**config.mk**
```make
export PLATFORM = ihp-sg13g2
export DESIGN_NAME = gl_cmd_sequencer
export DESIGN_NICKNAME = d
export VERILOG_FILES = /design/src/rtl/gl_cmd_sequencer_pkg.sv /design/src/rtl/gl_stack_depth.sv /design/src/rtl/gl_cmd_sequencer.sv
export SDC_FILE = /design/constraint.sdc
export NUM_CORES = 1
export LEC_CHECK = 0
export BUFFER_PORTS_ARGS = -buffer_cell sg13g2_buf_2
export CORE_ASPECT_RATIO = 1.5
export CORE_MARGIN = 22
export CORE_UTILIZATION = 55
export DETAILED_ROUTE_END_ITERATION = 16
export PLACE_DENSITY = 0.93
export SLEW_MARGIN = 10
export SYNTH_ARGS = -nofsm -noshare
export SYNTH_HDL_FRONTEND = slang
export SYNTH_SLANG_ARGS = --single-unit
```
**constraint.sdc**
```tcl
create_clock -name clk -period 2.4 [get_ports clk]
set_input_delay 0.12 -clock clk [delete_from_list [all_inputs] [get_ports clk]]
set_output_delay 0.12 -clock clk [all_outputs]
set_load 0.005 [all_outputs]
```
**src/rtl/gl_cmd_sequencer_pkg.sv**
```systemverilog
// Shared opcode map, FSM state encodings and reset constants for the GL command sequencer.
package gl_defines;

  localparam logic [7:0] OP_PUSH     = 8'h01;
  localparam logic [7:0] OP_POP      = 8'h02;
  localparam logic [7:0] OP_VERTEX   = 8'h03;
  localparam logic [7:0] OP_COLOR    = 8'h04;
  localparam logic [7:0] OP_MODE     = 8'h10;
  localparam logic [7:0] OP_MUL_A    = 8'h11;
  localparam logic [7:0] OP_LOAD_ID  = 8'h12;
  localparam logic [7:0] OP_LOAD     = 8'h13;
  localparam logic [7:0] OP_MUL_B    = 8'h16;
  localparam logic [7:0] OP_MUL_C    = 8'h17;
  localparam logic [7:0] OP_MUL_D    = 8'h18;
  localparam logic [7:0] OP_VIEWPORT = 8'h19;

  localparam logic [2:0] ST_IDLE     = 3'd0;
  localparam logic [2:0] ST_MUL      = 3'd1;
  localparam logic [2:0] ST_LOAD     = 3'd2;
  localparam logic [2:0] ST_VTX_MV   = 3'd3;
  localparam logic [2:0] ST_VTX_PROJ = 3'd4;
  localparam logic [2:0] ST_VTX_DIV  = 3'd5;

  // 640.0 and 480.0 as IEEE-754 single precision
  localparam logic [31:0] VP_MAX_X_RST = 32'h44200000;
  localparam logic [31:0] VP_MAX_Y_RST = 32'h43F00000;

  function automatic int max_of(input int a, input int b);
    return (a > b) ? a : b;
  endfunction

endpackage

```
**src/rtl/gl_stack_depth.sv**
```systemverilog
// Depth counter for one matrix stack; saturates at 0 and DEPTH, the owner decides on errors.
module gl_stack_depth #(
  parameter int DEPTH = 32
) (
  input  logic clk,
  input  logic rst,
  input  logic push_i,
  input  logic pop_i,
  output logic full_o,
  output logic empty_o
);

  localparam int W = $clog2(DEPTH + 1);

  logic [W-1:0] depth_q, depth_d;

  assign full_o  = (depth_q == W'(DEPTH));
  assign empty_o = (depth_q == '0);

  always_comb begin
    depth_d = depth_q;
    if (push_i && !full_o) begin
      depth_d = depth_q + W'(1);
    end else if (pop_i && !empty_o) begin
      depth_d = depth_q - W'(1);
    end
  end

  always_ff @(posedge clk) begin
    if (rst) begin
      depth_q <= '0;
    end else begin
      depth_q <= depth_d;
    end
  end

endmodule

```
**src/rtl/gl_cmd_sequencer.sv**
```systemverilog
// Decodes GL-style commands into single-cycle control pulses and timed multi-cycle sequences
// (matrix multiply, vertex transform, BRAM matrix load); one command in flight at a time.
module gl_cmd_sequencer
  import gl_defines::*;
#(
  parameter int MUL44_LAT   = 15,
  parameter int MUL41_LAT   = 6,
  parameter int DIV_LAT     = 2,
  parameter int LOAD_ROWS   = 4,
  parameter int ADDR_STRIDE = 16,
  parameter int STACK_DEPTH = 32
) (
  input  logic        clk,
  input  logic        rst,
  input  logic        cmd_valid,
  output logic        cmd_ready,
  input  logic [7:0]  opcode,
  input  logic [22:0] imm,
  input  logic [31:0] bram_addr_in,
  output logic [31:0] bram_addr_out,
  input  logic [31:0] bram_read_in_0,
  input  logic [31:0] bram_read_in_1,
  input  logic [31:0] bram_read_in_2,
  input  logic [31:0] bram_read_in_3,
  input  logic [31:0] color_in,
  output logic [31:0] color_out,
  output logic [31:0] viewport_min_x,
  output logic [31:0] viewport_min_y,
  output logic [31:0] viewport_max_x,
  output logic [31:0] viewport_max_y,
  output logic        push_en,
  output logic        pop_en,
  output logic        matrix_load_en,
  output logic        matrix_load_id_en,
  output logic        matrix_mul_en,
  output logic        perspective_div_en,
  output logic        matrix_mul_type,
  output logic        matrix_mode_out,
  output logic        stack_err,
  output logic        busy
);

  localparam int MAX_LAT = max_of(max_of(MUL44_LAT, MUL41_LAT), max_of(DIV_LAT, LOAD_ROWS));
  localparam int CNT_W   = $clog2(MAX_LAT) + 1;

  logic [2:0]       state_q, state_d;
  logic [CNT_W-1:0] cnt_q, cnt_d;
  logic             curr_mode_q, curr_mode_d;
  logic             mul_type_q, mul_type_d;
  logic             mode_out_q, mode_out_d;
  logic             err_q, err_d;
  logic [31:0]      color_q, color_d;
  logic [31:0]      addr_q, addr_d;
  logic [31:0]      vp_min_x_q, vp_min_x_d, vp_min_y_q, vp_min_y_d;
  logic [31:0]      vp_max_x_q, vp_max_x_d, vp_max_y_q, vp_max_y_d;
  logic             push_en_q, push_en_d, pop_en_q, pop_en_d;
  logic             load_en_q, load_en_d, load_id_en_q, load_id_en_d;
  logic             mul_en_q, mul_en_d, div_en_q, div_en_d;

  logic       accept;
  logic       push_fire, pop_fire;
  logic [1:0] full, empty;
  logic       unused_imm;

  assign accept     = cmd_valid && cmd_ready;
  assign push_fire  = accept && (opcode == OP_PUSH) && !full[curr_mode_q];
  assign pop_fire   = accept && (opcode == OP_POP) && !empty[curr_mode_q];
  assign unused_imm = ^imm[22:1];

  // Index 0 tracks the projection stack, index 1 the modelview stack
  generate
    for (genvar gi = 0; gi < 2; gi++) begin : g_stack
      gl_stack_depth #(
        .DEPTH(STACK_DEPTH)
      ) u_depth (
        .clk    (clk),
        .rst    (rst),
        .push_i (push_fire && (curr_mode_q == 1'(gi))),
        .pop_i  (pop_fire && (curr_mode_q == 1'(gi))),
        .full_o (full[gi]),
        .empty_o(empty[gi])
      );
    end
  endgenerate

  always_comb begin
    state_d      = state_q;
    cnt_d        = cnt_q;
    curr_mode_d  = curr_mode_q;
    mul_type_d   = mul_type_q;
    mode_out_d   = mode_out_q;
    err_d        = err_q;
    color_d      = color_q;
    addr_d       = addr_q;
    vp_min_x_d   = vp_min_x_q;
    vp_min_y_d   = vp_min_y_q;
    vp_max_x_d   = vp_max_x_q;
    vp_max_y_d   = vp_max_y_q;
    push_en_d    = 1'b0;
    pop_en_d     = 1'b0;
    load_en_d    = 1'b0;
    load_id_en_d = 1'b0;
    mul_en_d     = 1'b0;
    div_en_d     = 1'b0;

    case (state_q)
      ST_IDLE: begin
        if (accept) begin
          case (opcode)
            OP_PUSH: begin
              mode_out_d = curr_mode_q;
              push_en_d  = push_fire;
              if (!push_fire) err_d = 1'b1;
            end
            OP_POP: begin
              mode_out_d = curr_mode_q;
              pop_en_d   = pop_fire;
              if (!pop_fire) err_d = 1'b1;
            end
            OP_COLOR: color_d = color_in;
            OP_MODE:  curr_mode_d = imm[0];
            OP_LOAD_ID: begin
              load_id_en_d = 1'b1;
              mode_out_d   = curr_mode_q;
            end
            OP_VIEWPORT: begin
              vp_min_x_d = bram_read_in_0;
              vp_min_y_d = bram_read_in_1;
              vp_max_x_d = bram_read_in_2;
              vp_max_y_d = bram_read_in_3;
            end
            OP_MUL_A, OP_MUL_B, OP_MUL_C, OP_MUL_D: begin
              state_d    = ST_MUL;
              cnt_d      = CNT_W'(MUL44_LAT - 1);
              mul_en_d   = 1'b1;
              mul_type_d = 1'b1;
              mode_out_d = curr_mode_q;
            end
            OP_VERTEX: begin
              state_d    = ST_VTX_MV;
              cnt_d      = CNT_W'(MUL41_LAT - 1);
              mul_en_d   = 1'b1;
              mul_type_d = 1'b0;
              mode_out_d = 1'b1;
            end
            OP_LOAD: begin
              state_d    = ST_LOAD;
              cnt_d      = CNT_W'(LOAD_ROWS - 1);
              load_en_d  = 1'b1;
              addr_d     = bram_addr_in;
              mode_out_d = curr_mode_q;
            end
            default: ;
          endcase
        end
      end
      ST_MUL: begin
        if (cnt_q == '0) state_d = ST_IDLE;
        else cnt_d = cnt_q - CNT_W'(1);
      end
      ST_LOAD: begin
        if (cnt_q == '0) begin
          state_d = ST_IDLE;
        end else begin
          cnt_d     = cnt_q - CNT_W'(1);
          load_en_d = 1'b1;
          addr_d    = addr_q + 32'(ADDR_STRIDE);
        end
      end
      ST_VTX_MV: begin
        if (cnt_q == '0) begin
          state_d    = ST_VTX_PROJ;
          cnt_d      = CNT_W'(MUL41_LAT - 1);
          mul_en_d   = 1'b1;
          mode_out_d = 1'b0;
        end else begin
          cnt_d = cnt_q - CNT_W'(1);
        end
      end
      ST_VTX_PROJ: begin
        if (cnt_q == '0) begin
          state_d  = ST_VTX_DIV;
          cnt_d    = CNT_W'(DIV_LAT - 1);
          div_en_d = 1'b1;
        end else begin
          cnt_d = cnt_q - CNT_W'(1);
        end
      end
      ST_VTX_DIV: begin
        if (cnt_q == '0) state_d = ST_IDLE;
        else cnt_d = cnt_q - CNT_W'(1);
      end
      default: state_d = ST_IDLE;
    endcase
  end

  always_ff @(posedge clk) begin
    if (rst) begin
      state_q      <= ST_IDLE;
      cnt_q        <= '0;
      curr_mode_q  <= 1'b0;
      mul_type_q   <= 1'b0;
      mode_out_q   <= 1'b0;
      err_q        <= 1'b0;
      color_q      <= '0;
      addr_q       <= '0;
      vp_min_x_q   <= '0;
      vp_min_y_q   <= '0;
      vp_max_x_q   <= VP_MAX_X_RST;
      vp_max_y_q   <= VP_MAX_Y_RST;
      push_en_q    <= 1'b0;
      pop_en_q     <= 1'b0;
      load_en_q    <= 1'b0;
      load_id_en_q <= 1'b0;
      mul_en_q     <= 1'b0;
      div_en_q     <= 1'b0;
    end else begin
      state_q      <= state_d;
      cnt_q        <= cnt_d;
      curr_mode_q  <= curr_mode_d;
      mul_type_q   <= mul_type_d;
      mode_out_q   <= mode_out_d;
      err_q        <= err_d;
      color_q      <= color_d;
      addr_q       <= addr_d;
      vp_min_x_q   <= vp_min_x_d;
      vp_min_y_q   <= vp_min_y_d;
      vp_max_x_q   <= vp_max_x_d;
      vp_max_y_q   <= vp_max_y_d;
      push_en_q    <= push_en_d;
      pop_en_q     <= pop_en_d;
      load_en_q    <= load_en_d;
      load_id_en_q <= load_id_en_d;
      mul_en_q     <= mul_en_d;
      div_en_q     <= div_en_d;
    end
  end

  assign cmd_ready          = (state_q == ST_IDLE);
  assign busy               = ~cmd_ready;
  assign bram_addr_out      = addr_q;
  assign color_out          = color_q;
  assign viewport_min_x     = vp_min_x_q;
  assign viewport_min_y     = vp_min_y_q;
  assign viewport_max_x     = vp_max_x_q;
  assign viewport_max_y     = vp_max_y_q;
  assign push_en            = push_en_q;
  assign pop_en             = pop_en_q;
  assign matrix_load_en     = load_en_q;
  assign matrix_load_id_en  = load_id_en_q;
  assign matrix_mul_en      = mul_en_q;
  assign perspective_div_en = div_en_q;
  assign matrix_mul_type    = mul_type_q;
  assign matrix_mode_out    = mode_out_q;
  assign stack_err          = err_q;

endmodule

```
Word-level counts from Yosys, hierarchy flattened:

Index checks and enable logic that the tools add are counted.
W data, S select, Z words.

* output and inout port bits: 203
* bits of input ports: 226
* word-level logic and storage cells: 151
* register bits: 222

* $lt $le $gt $ge: 1
* bitwise gates (word level): 6
* reduce and logical (&&, ||, !) cells: 47
* mux-type cells: 41
* add/subtract/negate cells: 6
* eq/ne operators: 30

Operators by type and width (count)
* $mux W32: 3
* $eq A8 B5 Y1 const B: 8
* $pmux W32 S2: 1
* $add A32 B5 Y32 const B: 1
* $mux W6: 4
* $mux W5: 4
* $pmux W5 S4: 1
* $eq A8 B2 Y1 const B: 2
* $mux W1: 15
* $pmux W5 S3: 1
* $logic_and A1 B1 Y1: 13
* $add A6 B1 Y6 const B: 2
* $eq A6 B6 Y1 const B: 2
* $logic_not A6 Y1: 2
* $mux W3: 4
* $ne A2 B2 Y1 const B: 6
* $pmux W1 S2: 6
* $pmux W3 S4: 1
* $reduce_and A3 Y1: 4
* $reduce_and A4 Y1: 3
* $reduce_bool A2 Y1: 6
* $reduce_or A4 Y1: 3
* $sub A6 B1 Y6 const B: 2
* $reduce_and A5 Y1: 2
* 20 further kinds: 35

Depth between registers and ports, before layout:

Gate-level depths: netlist (run 1).

* depth after elaboration: 9
* gate-level depth with buffers: 13
* gate-level depth less buffers: 8

Hierarchy:

From an unflattened synthesis (run 1), not the netlist that was laid out.

* cells, all modules: 1295
* area, all modules: 20614.5 µm²

By module, submodules not included
* gl_cmd_sequencer: sequential area each 10287.6 µm², cells an instance 1137, area an instance 18600.7 µm², instances 1
* gl_stack_depth: sequential area each 293.9 µm², cells an instance 79, area an instance 1006.9 µm², instances 2

Worst setup path after synthesis (run 1):

Ideal clock, no wire load.

* kind: register to register
* from: reg state_q[1]
* to: reg vp_max_y_q[0] (netlist: viewport_max_y[0])
* slack: 928 ps
* period minus slack after synthesis: 1472 ps
* library setup time: 127 ps
* buffers on the path: 5
* cell stages (with the launch flop): 14
* data required time: 2273 ps
* arrival: 1345 ps
* cell sequence: dfrbpq_1 buf_8 nor2_2 nand2_2 inv_4 and3_2 buf_2 nand2_2 nor4_2 buf_4 buf_8 buf_8 nand2_1 a21oi_1

* word-level cells in the longest chain between the ends: 3

RTL lines
* start: declaration: line gl_cmd_sequencer.sv:46 `logic [2:0] state_q, state_d;`
* start signal: assignment: line gl_cmd_sequencer.sv:218 `state_q <= state_d;`
* $logic_not A3 Y1 (*): line gl_cmd_sequencer.sv:106, gl_cmd_sequencer.sv:239
* $logic_and A1 B1 Y1: line gl_cmd_sequencer.sv:65 `assign accept = cmd_valid && cmd_ready;`
* $reduce_and A3 Y1 (no source line) (*)
* end signal: assignment: line gl_cmd_sequencer.sv:229 `vp_max_y_q <= vp_max_y_d;`
* end: declaration: line gl_cmd_sequencer.sv:55 `logic [31:0] vp_max_x_q, vp_max_x_d, vp_max_y_q, vp_max_y_d;`

Mark *: on every way between the ends. The rest lies on a longest branch, timed or not.
A chain may end at the register's enable or synchronous reset.

Worst setup path in the final report (run 1):

* from: reg state_q[1]
* to: reg color_q[8] (netlist: color_out[8])

* word-level cells in the longest chain between the ends: 3

RTL lines
* $logic_not A3 Y1 (*): line gl_cmd_sequencer.sv:106, gl_cmd_sequencer.sv:239
* $logic_and A1 B1 Y1: line gl_cmd_sequencer.sv:65
* $reduce_and A3 Y1 (no source line) (*)
* end signal: assignment: line gl_cmd_sequencer.sv:224 `color_q <= color_d;`
* end: declaration: line gl_cmd_sequencer.sv:52 `logic [31:0] color_q, color_d;`

Marks and branches as above.

==> results of run 1 <==
-- area by class of cell --
cell class | instances | share of cell area
clock inverters | 1 | 0.0002532
flip-flops and latches | 222 | 0.3795
multi-input cells | 893 | 0.2782
tie cells | 222 | 0.05622
repair buffers | 652 | 0.2337
inverters | 19 | 0.003798
clock buffers | 33 | 0.04843
-- path summary, 6_finish.rpt --
| kind | depth (start not counted) | slack, ns | startpoint | endpoint |
|---|---|---|---|---|
| hold reg to reg | 2 | 0.29 | viewport_max_x[1]$_SDFFE_PP0P_ | viewport_max_x[1]$_SDFFE_PP0P_ |
| setup reg to reg | 10 | 0.11 | state_q[1]$_SDFFE_PP0P_ | color_out[8]$_SDFFE_PP0P_ |
| hold / removal | 3 | 0.02 | bram_read_in_0[19] | viewport_min_x[19]$_SDFFE_PP0P_ |
| setup / recovery | 10 | 0.11 | state_q[1]$_SDFFE_PP0P_ | color_out[8]$_SDFFE_PP0P_ |
-- synth_stat cells, types with 10 or more instances --
| library cell | n |
|---|---|
| inv_1 | 18 |
| a21o_1 | 15 |
| nor3_1 | 36 |
| buf_1 | 80 |
| and2_1 | 23 |
| buf_2 | 19 |
| a22oi_1 | 19 |
| mux2_1 | 15 |
| nand3_1 | 26 |
| o21ai_1 | 61 |
| or3_1 | 11 |
| nor2_1 | 35 |
| nand2_1 | 338 |
| nand4_1 | 14 |
| nor2b_1 | 17 |
| a21oi_1 | 200 |
| nand2b_1 | 10 |
| or2_1 | 18 |
| dfrbpq_1 | 222 |
-- worst min-delay path, stage by stage --
cell and delay [ns]:
buf_2 0.06, nand2_1 0.03, a21oi_1 0.06
-- layer usage --
layer / up-vias / track usage / part of all wire
Metal5: - / 0 / 0.00082
Metal2: 5951 / 0.3823 / 0.48
Metal1: 5751 / - / -
Metal3: 833 / 0.2200 / 0.43
Metal4: 16 / 0.01422 / 0.088
-- registers in the layout (all words and copies together), names as in the netlist, 3 cells and up --
name and count:
bram_addr_out 32, cnt_q 5, color_out 32, g_stack.u_depth.depth_q 12
state_q 3, viewport_max_x 32, viewport_max_y 32, viewport_min_x 32
viewport_min_y 32
-- cells by family after synthesis --
family | count (synthesis)
other | 1
and+or+nand+nor | 568
AOI/OAI and AO/OA | 305
DFF | 222
buffers and inverters | 129
xor gates and xnor gates | 5
muxes | 15
-- where the power goes --
part           total, µW  switching (µW)  internal (µW)
registers           5020            9.40           5010
clock network       2920            1080           1840
logic                489             241            248
total               8430            1330           7100
-- cells in the final DEF (no fill, tap or decap), types with 2 or more instances in the layout --
master / netlist / layout
buf_2: 19 / 417
nand2_1: 338 / 338
dfrbpq_1: 222 / 222
tiehi: 1 / 222
a21oi_1: 200 / 200
dlygate4sd3_1: 0 / 130
buf_1: 80 / 101
o21ai_1: 61 / 61
nor3_1: 36 / 36
nor2_1: 35 / 35
buf_16: 0 / 28
nand3_1: 26 / 26
and2_1: 23 / 23
a22oi_1: 19 / 19
inv_1: 18 / 18
or2_1: 18 / 18
nor2b_1: 17 / 17
mux2_1: 15 / 15
a21o_1: 15 / 15
nand4_1: 14 / 14
or3_1: 11 / 11
nand2b_1: 10 / 10
nor4_1: 9 / 9
and4_1: 7 / 7
and3_1: 6 / 6
a221oi_1: 6 / 6
buf_8: 5 / 5
nor4_2: 4 / 4
nand3b_1: 4 / 4
a21oi_2: 4 / 4
buf_4: 6 / 4
nand2_2: 3 / 3
or4_1: 3 / 3
xnor2_1: 3 / 3
nor2_2: 2 / 2
xor2_1: 2 / 2
-- stage by stage --
step	power [µW]	util	setup WS (ns)	instances	area [µm²]
6_report	8430	0.8017	0.1059	2042	28660
4_1_cts	8363	0.7999	0.2033	2038	28590
2_1_floorplan	5223	-	0.9275	1466	21530
3_5_place_dp	5374	0.7033	0.3913	1878	25140
3_3_place_gp	5363	0.7033	0.4742	1878	25140
5_1_grt	8575	0.8017	0.002036	2042	28660
-- timing repair --
item                                    CTS  global route
hold endpoints to repair                122             4
endpoints found under the setup margin    0             1
hold buffers                            126             4
==> run summary, run 1 <==
The run finished with clean final reports. After synthesis, the cell types taking the most area are dfrbpq_1 55%, nand2_1 12%, a21oi_1 9.1%, buf_1 2.9%, o21ai_1 2.8%. The worst hold path belongs to the class input port to flip-flop. For the final database, setup skew stands at 0.01774 ns.

TritonCTS built the clock tree. Dividing the detail-routed via count by the number of cells gives 6.146. The run gives 93.52 mm as the first-pass GRT wire length.

The number of nets at the end of the flow is 2,269. The critical path's slowest cell was nand4_1. Once the clock tree was built, the resizer swapped 0 gates to a different size. Summed over all nets, wire length on Metal4 after detailed routing comes to 5.808 mm.

Across the run, the number of max-cap violations was 0. The area taken by flip-flops and latches is 10,880 µm², and the maximum number of pins on one net before global-route repair is 9. The worst setup path is of the flip-flop to flip-flop kind.

Timing would allow up to 0.4359 GHz. In this run the static leakage power is 0.6940 µW. The height of the die works out to 277.1 µm. The ratio of final minimum period to clock period is 0.9559. The number of antenna diodes in the final layout is 0.

Maximum clock insertion buffer count: 3. The tools report the final worst hold slack as 0.02079 ns. The number of failing setup endpoints in the final timing report is 0. The count of distinct cell types in the synthesized netlist was 37. The clock reaches the later pin of the worst-skew pair after 0.31 ns. The max-slew violation total from the final report was 0. Traced cell by cell, the critical path runs through nor2_2 > nand2_2 > inv_4 > and3_1 > nand4_1 > buf_2 > buf_1 > nand2_1 > a21oi_1 > dlygate4sd3_1. The peak fanout along the critical path is 8, and the accumulated negative setup slack is 0 ns. The die area came out at 55,250 µm². Setup repair after global routing left no endpoint under its margin. The complex-gate fraction of the synthesized area is 0.1461. The die is 199.4 µm wide. The routed length on Metal2 came out at 32.07 mm.

The total wire length after detailed routing is 66.24 mm, and the shortest clock period the worst path allows after layout is 2.294 ns. The combinational family with the most area after synthesis is simple AND/OR/NAND/NOR gates. The transition at the pin with the smallest max-transition slack was 0.4914 ns; the maximum VDD drop was 3.774 mV.

The simple logic cell fraction of the synthesized area came out at 0.2368. After floorplanning, the core was sized to cover 35,750 µm². The congestion estimate from routability-driven global placement came to 0.6244. The mux share of post-synthesis cell area is 0.01366, and the power density over the cells is 294.1 nW/µm². A synthesized cell averages 16.00 µm².

The required time of the critical path is 2.59 ns. 429 I/O pins were placed. The H-tree generated during clock tree synthesis spans 2 levels. Across all layers, the routed design uses 12,551 vias. For the via count of the first global-routing pass, the log shows 11,982.

Post-CTS setup buffer count: 0. The global-route usage over all layers came out at 0.1494. The proportion of netlist area held by the largest area contributor is 0.5459, and the number of CTS-inserted buffers is 33. The total congestion overflow after global routing came out at 0.

Data on the critical path arrives at its endpoint at 2.48 ns. Summed over all instances, the cell type with the most area after synthesis is dfrbpq_1. The number of buffers and inverters on the critical path is 4. The share of post-route cells with drive strength above 1 was 0.2307. The tools report the post-route antenna net violation count as 0. The tree is rooted in a buf_8. The run gives 1 as the number of synthesis warnings. The floorplan has 61 rows. On the critical path the largest part of the delay comes from simple AND/OR/NAND/NOR gates. The tools report the number of max-fanout violations in the final report as 0.

The clock drives 222 sinks. The footprint of the multi-input gates was 7972 µm²; the fraction of synthesized cell area in xor and xnor cells was 0.003643. Dividing the detail-routed wire length by the instance count gives 32.44 µm. The pre-antenna-repair detailed-routing pass consisted of 5 iterations. The logs give 0.8040 for the tightest slew margin relative to the limit and 0 for the number of antenna violations at the first check in global routing. The tools report the final hold violation count as 0.

Total of buffers placed on input and output ports: 406. The number of filler cells placed in the layout came out at 1,259. For this run, the slowest stage of the critical path takes 0.43 ns. The number of tapcells is 0, and the starting density of the core is 0.5573.

The tools report the startpoint class of the critical path as a flip-flop. The cell count after synthesis is 1,245, and the clock-pin slew on the worst setup and hold paths is 0.03 ns. Compared with the post-synthesis result, the final layout area differs by 43.86%. The detailed-placement wirelength estimate is 42.05 mm. After the first detailed-routing iteration, the DRC count stood at 1,197. For the number of design rule violations left after detail routing, the log shows 0.

The kind of capture point of the worst setup path is a flip-flop. After detailed routing, the Metal3 layer carries 28.31 mm of wire. Synthesis inferred 222 register bits.

Commonest register cell after synthesis: dfrbpq_1. For the synthesized cell area, the log shows 19,920 µm². The sequential share of the synthesized area was 0.5459.
(Power assumes the default switching activity.)
==> run 2: changes to the inputs <==
Settings changed: SETUP_SLACK_MARGIN set to 0.3.
==> run summary, run 2 (synthesized netlist as in run 1, its figures left out) <==
The count of placed standard cells including taps was 1,878 (unchanged). The placed cell area was 25,140 µm² (unchanged). For the final cell count without fillers, the log shows 2,045 (was 2,042). For the H-tree depth, the log shows 2 (unchanged).

The maximum clock insertion buffer count came out at 3 (unchanged). Setup repair after global routing left no endpoint under its margin. The tools report the accumulated negative setup slack as 0 ns (unchanged). The total congestion overflow after global routing came out at 0 (unchanged). For the data arrival at the endpoint of the critical path, the log shows 2.16 ns (was 2.48 ns). The timing-limited maximum frequency is 0.4990 GHz (was 0.4359 GHz).

The final hold violation count came out at 0 (unchanged). The power density over the cells is 293.7 nW/µm² (was 294.1 nW/µm²). Source of the worst register-to-register timing path: state_q[1]$_SDFFE_PP0P_ (unchanged). First-pass GRT wire length: 92.65 mm (was 93.52 mm).

The net switching share of the total power is 0.1575 (was 0.1581). The ratio of final minimum period to clock period came out at 0.8350 (was 0.9559). The run gives 0 (unchanged) as the number of tapcells. The tightest slew margin relative to the limit was 0.8238 (was 0.8040). Leakage power total: 0.6899 µW (was 0.6940 µW). The run gives 0 (unchanged) as the max-slew violation total from the final report.

For the number of antenna violations at the first check in global routing, the log shows 1 (was 0). The tools report the number of maximum-capacitance constraint violations as 0 (unchanged). Switching power of the nets: 1327 µW (was 1333 µW).

The hold path endpoint was color_out[9]$_SDFFE_PP0P_ (was viewport_min_x[19]$_SDFFE_PP0P_). The number of cells traversed by the worst register-to-register path works out to 12 (was 10). Area of the core region: 35,750 µm² (unchanged). The tools report the root buffer selected by CTS as buf_8 (unchanged). Number of CTS-inserted buffers: 33 (unchanged). TritonCTS built the clock tree. The hold path depth was 3 (unchanged); the shortest clock period the worst path allows after layout was 2.004 ns (was 2.294 ns).

The insertion delay of the later-clocked pin in the worst-skew pair was 0.31 ns (about the same). Number of filler cells placed in the layout: 1,272 (was 1,259). The total of buffers placed on input and output ports came out at 406 (unchanged). The via count normalized by instance count was 6.106 (was 6.146); the vias after detailed routing was 12,486 (was 12,551).

For the combinational fraction of design power, the log shows 0.058 (about the same). The internal power of the cells is 7098 µW (was 7096 µW), and the post-route antenna net violation count is 0 (unchanged). The total wire length after detailed routing came out at 65.58 mm (was 66.24 mm).

The tools report the beginning of the worst hold path as color_in[9] (was bram_read_in_0[19]). The number of cell rows was 61 (unchanged); the setup slack of the worst register-to-register path was 0.40 ns (was 0.11 ns). The number of design rule violations left after detail routing is 0 (unchanged), and the routed wire length per instance is 32.07 µm (was 32.44 µm).

The share of total power in sequential cells is 0.595 (about the same). The layout overhead on the synthesized area was 43.97% (was 43.86%). The tools report the global-route usage over all layers as 0.1482 (was 0.1494). The leading cell type in the layout, fill and taps excluded is buf_2 (unchanged). The clock-pin slew on the worst setup and hold paths is 0.03 ns (about the same), and the number of nets at the end of the flow is 2,271 (was 2,269).

Number of max-fanout violations in the final report: 0 (unchanged). The type of the tightest min-delay check was input port to flip-flop (unchanged). The via count of the first global-routing pass is 11,870 (was 11,982). The die area was 55,250 µm² (unchanged); the width of the die was 199.4 µm (unchanged).

The run gives 2.55 ns (was 2.59 ns) as the required time of the critical path. The final instance area is 28,680 µm² (was 28,660 µm²). Top library cells by usage in the layout, fill and taps aside: 418 x buf_2, 338 x nand2_1, 222 x dfrbpq_1, 222 x tiehi, 200 x a21oi_1 (was 417 x buf_2, 338 x nand2_1, 222 x dfrbpq_1, 222 x tiehi, 200 x a21oi_1).

DRC marker count from the first detailed-route iteration: 1,042 (was 1,197). The startpoint class of the critical path was a flip-flop (unchanged). The final worst clock skew is 0.01752 ns (was 0.01774 ns). The transition at the pin with the smallest max-transition slack was 0.4419 ns (was 0.4914 ns). The kind of capture point of the worst setup path is a flip-flop (unchanged).

For the number of optimization iterations in the first detailed-route pass, the log shows 4 (was 5). The logs give 429 (unchanged) for the total I/O pin count and 222 (unchanged) for the count of clock tree sinks. The run finished with clean final reports. The worst flop-to-flop path endpoint is viewport_min_y[5]$_SDFFE_PP0P_ (was color_out[8]$_SDFFE_PP0P_). Type of the worst setup path: flip-flop to flip-flop (unchanged). The height of the die was 277.1 µm (unchanged).

The logs give 42.05 mm (unchanged) for the detailed-placement wirelength estimate and 0.6244 (unchanged) for the routability congestion estimate. The run gives 9 (unchanged) as the maximum number of pins on one net before global-route repair. The share of post-route cells with drive strength above 1 came out at 0.2309 (was 0.2307). The clock network power share is 0.346 (was 0.347), and the peak fanout along the critical path is 8 (unchanged). The tools report the starting density of the core as 0.5573 (unchanged). The logs give 0 (unchanged) for the number of failing setup endpoints in the final timing report and 6.733 mV (was 3.774 mV) for the maximum VDD drop.
run 2: cell types whose count changed in the layout (fill, tap and decap cells not counted), sizes merged:
cell | before | now
buf | 555 | 557
antennanp | 0 | 1
run 2: power groups by stage:
stage	Sequential, µW	Combinational, µW	Clock, µW
floorplan	5060	167	0
global placement	5060	305	0
detailed placement	5060	315	0
CTS	5020	446	2900
global route	5010	521	3040
finish	5020	491	2920
run 2: stage by stage:
stage          total power, µW    util  worst slack [ns]  hold slack (ns)
6_report                  8425  0.8023            0.3961          0.01588
3_3_place_gp              5363  0.7033            0.4742           0.2816
2_1_floorplan             5223       -            0.9275           0.2258
5_1_grt                   8574  0.8023            0.2944        -0.001860
4_1_cts                   8364  0.7994            0.3583        0.0001638
3_5_place_dp              5374  0.7033            0.3913           0.2888
run 2: how the worst max path moves through the flow:
stage	slack (ns)	depth (start not counted)	to	start
final	0.40	12	viewport_min_y[5]$_SDFFE_PP0P_	state_q[1]$_SDFFE_PP0P_
after global routing	0.29	12	viewport_min_y[6]$_SDFFE_PP0P_	state_q[1]$_SDFFE_PP0P_
after CTS	0.36	10	viewport_max_y[13]$_SDFFE_PP0P_	state_q[1]$_SDFFE_PP0P_
after detailed placement	0.39	11	viewport_min_y[6]$_SDFFE_PP0P_	state_q[1]$_SDFFE_PP0P_
after global placement	0.47	11	viewport_min_x[31]$_SDFFE_PP0P_	state_q[1]$_SDFFE_PP0P_
after floorplan	0.93	13	viewport_max_y[0]$_SDFFE_PP0P_	state_q[1]$_SDFFE_PP0P_
run 2: worst max-delay path, stage by stage, from the launching register on:
cell and delay [ns]:
dfrbpq_1 0.23, nor2_2 0.14, nand2_2 0.17, inv_4 0.06, and3_2 0.19, nand2_2 0.10
nor4_2 0.12, buf_2 0.13, buf_1 0.16, buf_1 0.14, buf_1 0.19, nand2_1 0.11
a21oi_1 0.11
run 2: layout make-up:
class / count / area [µm²] / share of cell area
multi-input cells: 893 / 7972 / 0.2780
tie cells: 222 / 1611 / 0.05617
repair buffers: 654 / 6713 / 0.2341
clock inverters: 1 / 7.258 / 0.0002530
flip-flops and latches: 222 / 10880 / 0.3792
clock buffers: 33 / 1388 / 0.04839
diodes: 1 / 5.443 / 0.0001898
inverters: 19 / 108.9 / 0.003796
run 2: metal layers:
layer   vias up  global-route usage  routed length (µm)
Metal5        -          0.00006378                  68
Metal2     5964              0.3800               32180
Metal1     5764                   -                   -
Metal4        8             0.01190                5247
Metal3      750              0.2190               28080
run 2: what timing repair did:
item                                   CTS  global route
setup buffers                            0             2
hold buffers                           125             5
setup endpoints to repair                0            75
resized for setup                        0             0
endpoints found under the hold margin  122             5
==> run 3: changes to the inputs <==
Settings changed: ABC_AREA set to 1, CORE_UTILIZATION 55 to 51, PLACE_DENSITY 0.93 to 0.88.
Clock period 2.4 ns to 1.95 ns, I/O delays scaled along.
==> run summary, run 3 <==
The DRC marker count from the first detailed-route iteration is 1,590 (was 1,042), and the peak fanout along the critical path is 2 (was 8). List of most frequent post-synthesis cells: 226 x a21oi_1, 222 x dfrbpq_1, 220 x inv_1, 210 x o21ai_1, 91 x nand2_1 (was 338 x nand2_1, 222 x dfrbpq_1, 200 x a21oi_1, 80 x buf_1, 61 x o21ai_1). The total power draw was 11,730 µW (was 8425 µW); the maximum number of pins on one net before global-route repair was 9 (unchanged). The first-pass GRT wire length was 93.06 mm (was 92.65 mm).

The tools report the data arrival at the endpoint of the critical path as 2.21 ns (was 2.16 ns). The max-slew violation total from the final report is 0 (unchanged). For the routability congestion estimate, the log shows 0.6465 (was 0.6244).

The routed length on Metal2 is 36.08 mm (was 32.18 mm), and the Metal4 routed wirelength is 11.14 mm (was 5.247 mm). The kind of capture point of the worst setup path is a flip-flop (unchanged). The via count normalized by instance count works out to 6.509 (was 6.106). The cell family with the largest share of critical-path delay was simple AND/OR/NAND/NOR gates (unchanged). The tools report the root buffer selected by CTS as buf_8 (unchanged).

Top cells by area, synth: dfrbpq_1 57%, a21oi_1 11%, o21ai_1 10%, inv_1 6.3%, nand2_1 3.5% (was dfrbpq_1 55%, nand2_1 12%, a21oi_1 9.1%, buf_1 2.9%, o21ai_1 2.8%). TritonCTS built the clock tree. Routed wire length per instance: 37.47 µm (was 32.07 µm). The core occupancy in the finished layout is 0.8296 (was 0.8023), and the layout overhead on the synthesized area is 60.66% (was 43.97%).

The number of max-fanout violations in the final report is 0 (unchanged). The run finished, with violations left. Mux share of post-synthesis cell area: 0 (was 0.01366). Critical-path cell list: inv_4 > nor3_2 > nand4_1 > nor3_2 > nand4_1 > nor3_2 > buf_1 > buf_1 > buf_1 > buf_1 > buf_1 > buf_1 > buf_1 > buf_2 > nand3_1 > xor2_1 > a21o_1 > a21oi_1 (was nor2_2 > nand2_2 > inv_4 > and3_2 > nand2_2 > nor4_2 > buf_2 > buf_1 > buf_1 > buf_1 > nand2_1 > a21oi_1).

The simple logic cell fraction of the synthesized area is 0.09513 (was 0.2368). For the number of tapcells, the log shows 0 (unchanged). The clock-pin slew on the worst setup and hold paths was 0.03 ns (about the same). Setup repair after global routing could not meet its margin everywhere.

The H-tree depth came out at 2 (unchanged). The checks that failed: setup timing. The cell repeated most along the worst path is buf_1 (unchanged). The run gives -0.5937 ns (was 0 ns) as the accumulated negative setup slack. The number of maximum-capacitance constraint violations is 0 (unchanged). The width of the die is 201.8 µm (was 199.4 µm), and the net switching share of the total power is 0.2093 (was 0.1575). The power density over the cells is 383.1 nW/µm² (was 293.7 nW/µm²). The type of the tightest min-delay check was input port to flip-flop (unchanged).

The run gives 0.8681 (was 0.8238) as the tightest slew margin relative to the limit. The fraction of synthesized cell area in xor and xnor cells came out at 0.01295 (was 0.003643). The type of the worst setup path was flip-flop to flip-flop (unchanged).

The run gives 1,216 (was 1,245) as the cell count after synthesis. The proportion of netlist area held by the largest area contributor works out to 0.5708 (was 0.5459). The complex-gate fraction of the synthesized area is 0.2246 (was 0.1461), and the sum of Metal3 wire segment lengths after detailed routing is 31.63 mm (was 28.08 mm). The detailed-placement wirelength estimate was 43.15 mm (was 42.05 mm); the number of cell rows was 62 (was 61). The run gives 0.5708 (was 0.5459) as the sequential share of the synthesized area. The global-route usage over all layers is 0.1474 (was 0.1482), and the number of failing setup endpoints in the final timing report is 14 (was 0).

The total I/O pin count is 429 (unchanged), and the final hold violation count is 0 (unchanged). The final worst clock skew is 0.01021 ns (was 0.01752 ns). The area of the core region is 36,900 µm² (was 35,750 µm²). The delay of the slowest cell on the worst path was 0.20 ns (was 0.23 ns); the synthesized flop and latch total was 222 (unchanged). The post-layout worst setup margin is -0.08893 ns (was 0.3961 ns), and the maximum VDD drop is 7.593 mV (was 6.733 mV). The number of optimization iterations in the first detailed-route pass was 5 (was 4). The run gives 3 (unchanged) as the maximum clock insertion buffer count. Commonest register cell after synthesis: dfrbpq_1 (unchanged). The combinational family with the most area after synthesis is compound AO/OA/AOI/OAI gates (was simple AND/OR/NAND/NOR gates). Transition at the pin with the smallest max-transition slack: 0.3308 ns (was 0.4419 ns). The logs give 0.31 ns (about the same) for the insertion delay of the later-clocked pin in the worst-skew pair and 9273 µW (was 7098 µW) for the internal power of the cells. The share of post-route cells with drive strength above 1 was 0.2982 (was 0.2309); the number of design rule violations left after detail routing was 0 (unchanged). The share of total power in sequential cells is 0.553 (was 0.595), and the vias after detailed routing is 13,839 (was 12,486).

Synthesized cell area: 19,050 µm² (was 19,920 µm²). For the die area, the log shows 56,650 µm² (was 55,250 µm²). Final cell count without fillers: 2,126 (was 2,045).

The most numerous cell in the Yosys netlist is a21oi_1 (was nand2_1). The shortest clock period the worst path allows after layout is 2.039 ns (was 2.004 ns), and the total congestion overflow after global routing is 0 (unchanged). Startpoint class of the critical path: a flip-flop (unchanged). The logs give 2,353 (was 2,271) for the number of nets at the end of the flow and 79.67 mm (was 65.58 mm) for the total wire length after detailed routing. The logs give 0 (unchanged) for the post-route antenna net violation count and 2.13 ns (was 2.55 ns) for the required time of the critical path. The count of placed standard cells including taps is 1,907 (was 1,878), and the ratio of final minimum period to clock period is 1.046 (was 0.8350). The height of the die was 280.7 µm (was 277.1 µm). The total of buffers placed on input and output ports works out to 406 (unchanged). The number of filler cells placed in the layout was 1,039 (was 1,272). The starting density of the core was 0.5164 (was 0.5573).

The number of antenna violations at the first check in global routing was 0 (was 1); the count of clock tree sinks was 222 (unchanged). The count of buffer and inverter cells on the critical path came out at 9 (was 5). The critical path's slowest cell is dfrbpq_2 (was dfrbpq_1).

The number of CTS-inserted buffers was 33 (unchanged). Top library cells by usage in the layout, fill and taps aside: 432 x buf_2, 222 x tiehi, 213 x dfrbpq_1 (was 418 x buf_2, 338 x nand2_1, 222 x dfrbpq_1, 222 x tiehi, 200 x a21oi_1). The switching power of the nets is 2455 µW (was 1327 µW). For the number of antenna repair diodes, the log shows 0 (was 1). The mean area per synthesized cell is 15.67 µm² (was 16.00 µm²). The via count of the first global-routing pass was 11,500 (was 11,870). The tools report the timing-limited maximum frequency as 0.4905 GHz (was 0.4990 GHz). The leakage power total came out at 0.7382 µW (was 0.6899 µW). The tools report the clock network power share as 0.318 (was 0.346).

The cell taking the most area after synthesis is dfrbpq_1 (unchanged). The leading cell type in the layout, fill and taps excluded was buf_2 (unchanged). Number of synthesis warnings: 1 (unchanged).

The run gives 0.129 (was 0.058) as the combinational fraction of design power. For the count of distinct cell types in the synthesized netlist, the log shows 29 (was 37).
==> run 3: tightest hold or removal path, stage by stage <==
cell	delay, ns
buf_2	0.06
o21ai_1	0.09
a21oi_1	0.04
==> run 3: cells by family after synthesis <==
family	count (synthesis)
compound gates	461
buf+inv	297
flops	222
simple gates	218
xor+xnor	17
other cells	1
==> run 3: layout make-up <==
| type | count | area, µm² | share of cell area |
|---|---|---|---|
| clock buffers | 33 | 1388 | 0.04534 |
| tie cells | 222 | 1611 | 0.05263 |
| repair buffers | 731 | 8782 | 0.2869 |
| clock inverters | 1 | 7.258 | 0.0002371 |
| multi-input cells | 696 | 6686 | 0.2184 |
| inverters | 221 | 1245 | 0.04066 |
| flip-flops and latches | 222 | 10890 | 0.3558 |
==> run 3: worst paths after layout <==
check	start	endpoint	slack, ns	depth (start not counted)
setup reg to reg	bram_addr_out[6]$_SDFFE_PP0P_	bram_addr_out[20]$_SDFFE_PP0P_	-0.09	18
hold reg to reg	color_out[28]$_SDFFE_PP0P_	color_out[28]$_SDFFE_PP0P_	0.29	2
setup / recovery	bram_addr_out[6]$_SDFFE_PP0P_	bram_addr_out[20]$_SDFFE_PP0P_	-0.09	18
hold / removal	bram_read_in_1[20]	viewport_min_y[20]$_SDFFE_PP0P_	0.01	3
==> run 3: routing by layer <==
metal / part of all wire / vias up / track usage
Metal3: 0.40 / 1392 / 0.2054
Metal4: 0.14 / 91 / 0.01677
Metal5: 0.010 / - / 0
Metal2: 0.45 / 6573 / 0.3938
Metal1: - / 5783 / -
==> run 3: stage by stage <==
| stage | area, µm² | setup slack [ns] | hold WS (ns) |
|---|---|---|---|
| 2_1_floorplan | 20720 | -0.1438 | 0.2135 |
| 3_3_place_gp | 24820 | 0.02173 | 0.2735 |
| 3_5_place_dp | 24820 | -0.07003 | 0.2770 |
| 4_1_cts | 27740 | -0.01939 | 0.000005274 |
| 5_1_grt | 30610 | -0.2725 | 0.003597 |
| 6_report | 30610 | -0.08893 | 0.009791 |
==> run 3: power by group through the flow <==
stage	Clock (µW)	Sequential [µW]	Combinational, µW
after CTS	3570	6490	1300
final	3730	6490	1510
after detailed placement	0	6540	1180
after global placement	0	6530	1140
after global routing	3850	6500	1650
after floorplan	0	6520	723
==> run 3: what timing repair did <==
action	CTS	global route
endpoints found under the hold margin	68	3
resized for setup	35	265
hold buffers	68	3
pin swaps	21	71
setup buffers	40	74
endpoints found under the setup margin	27	150
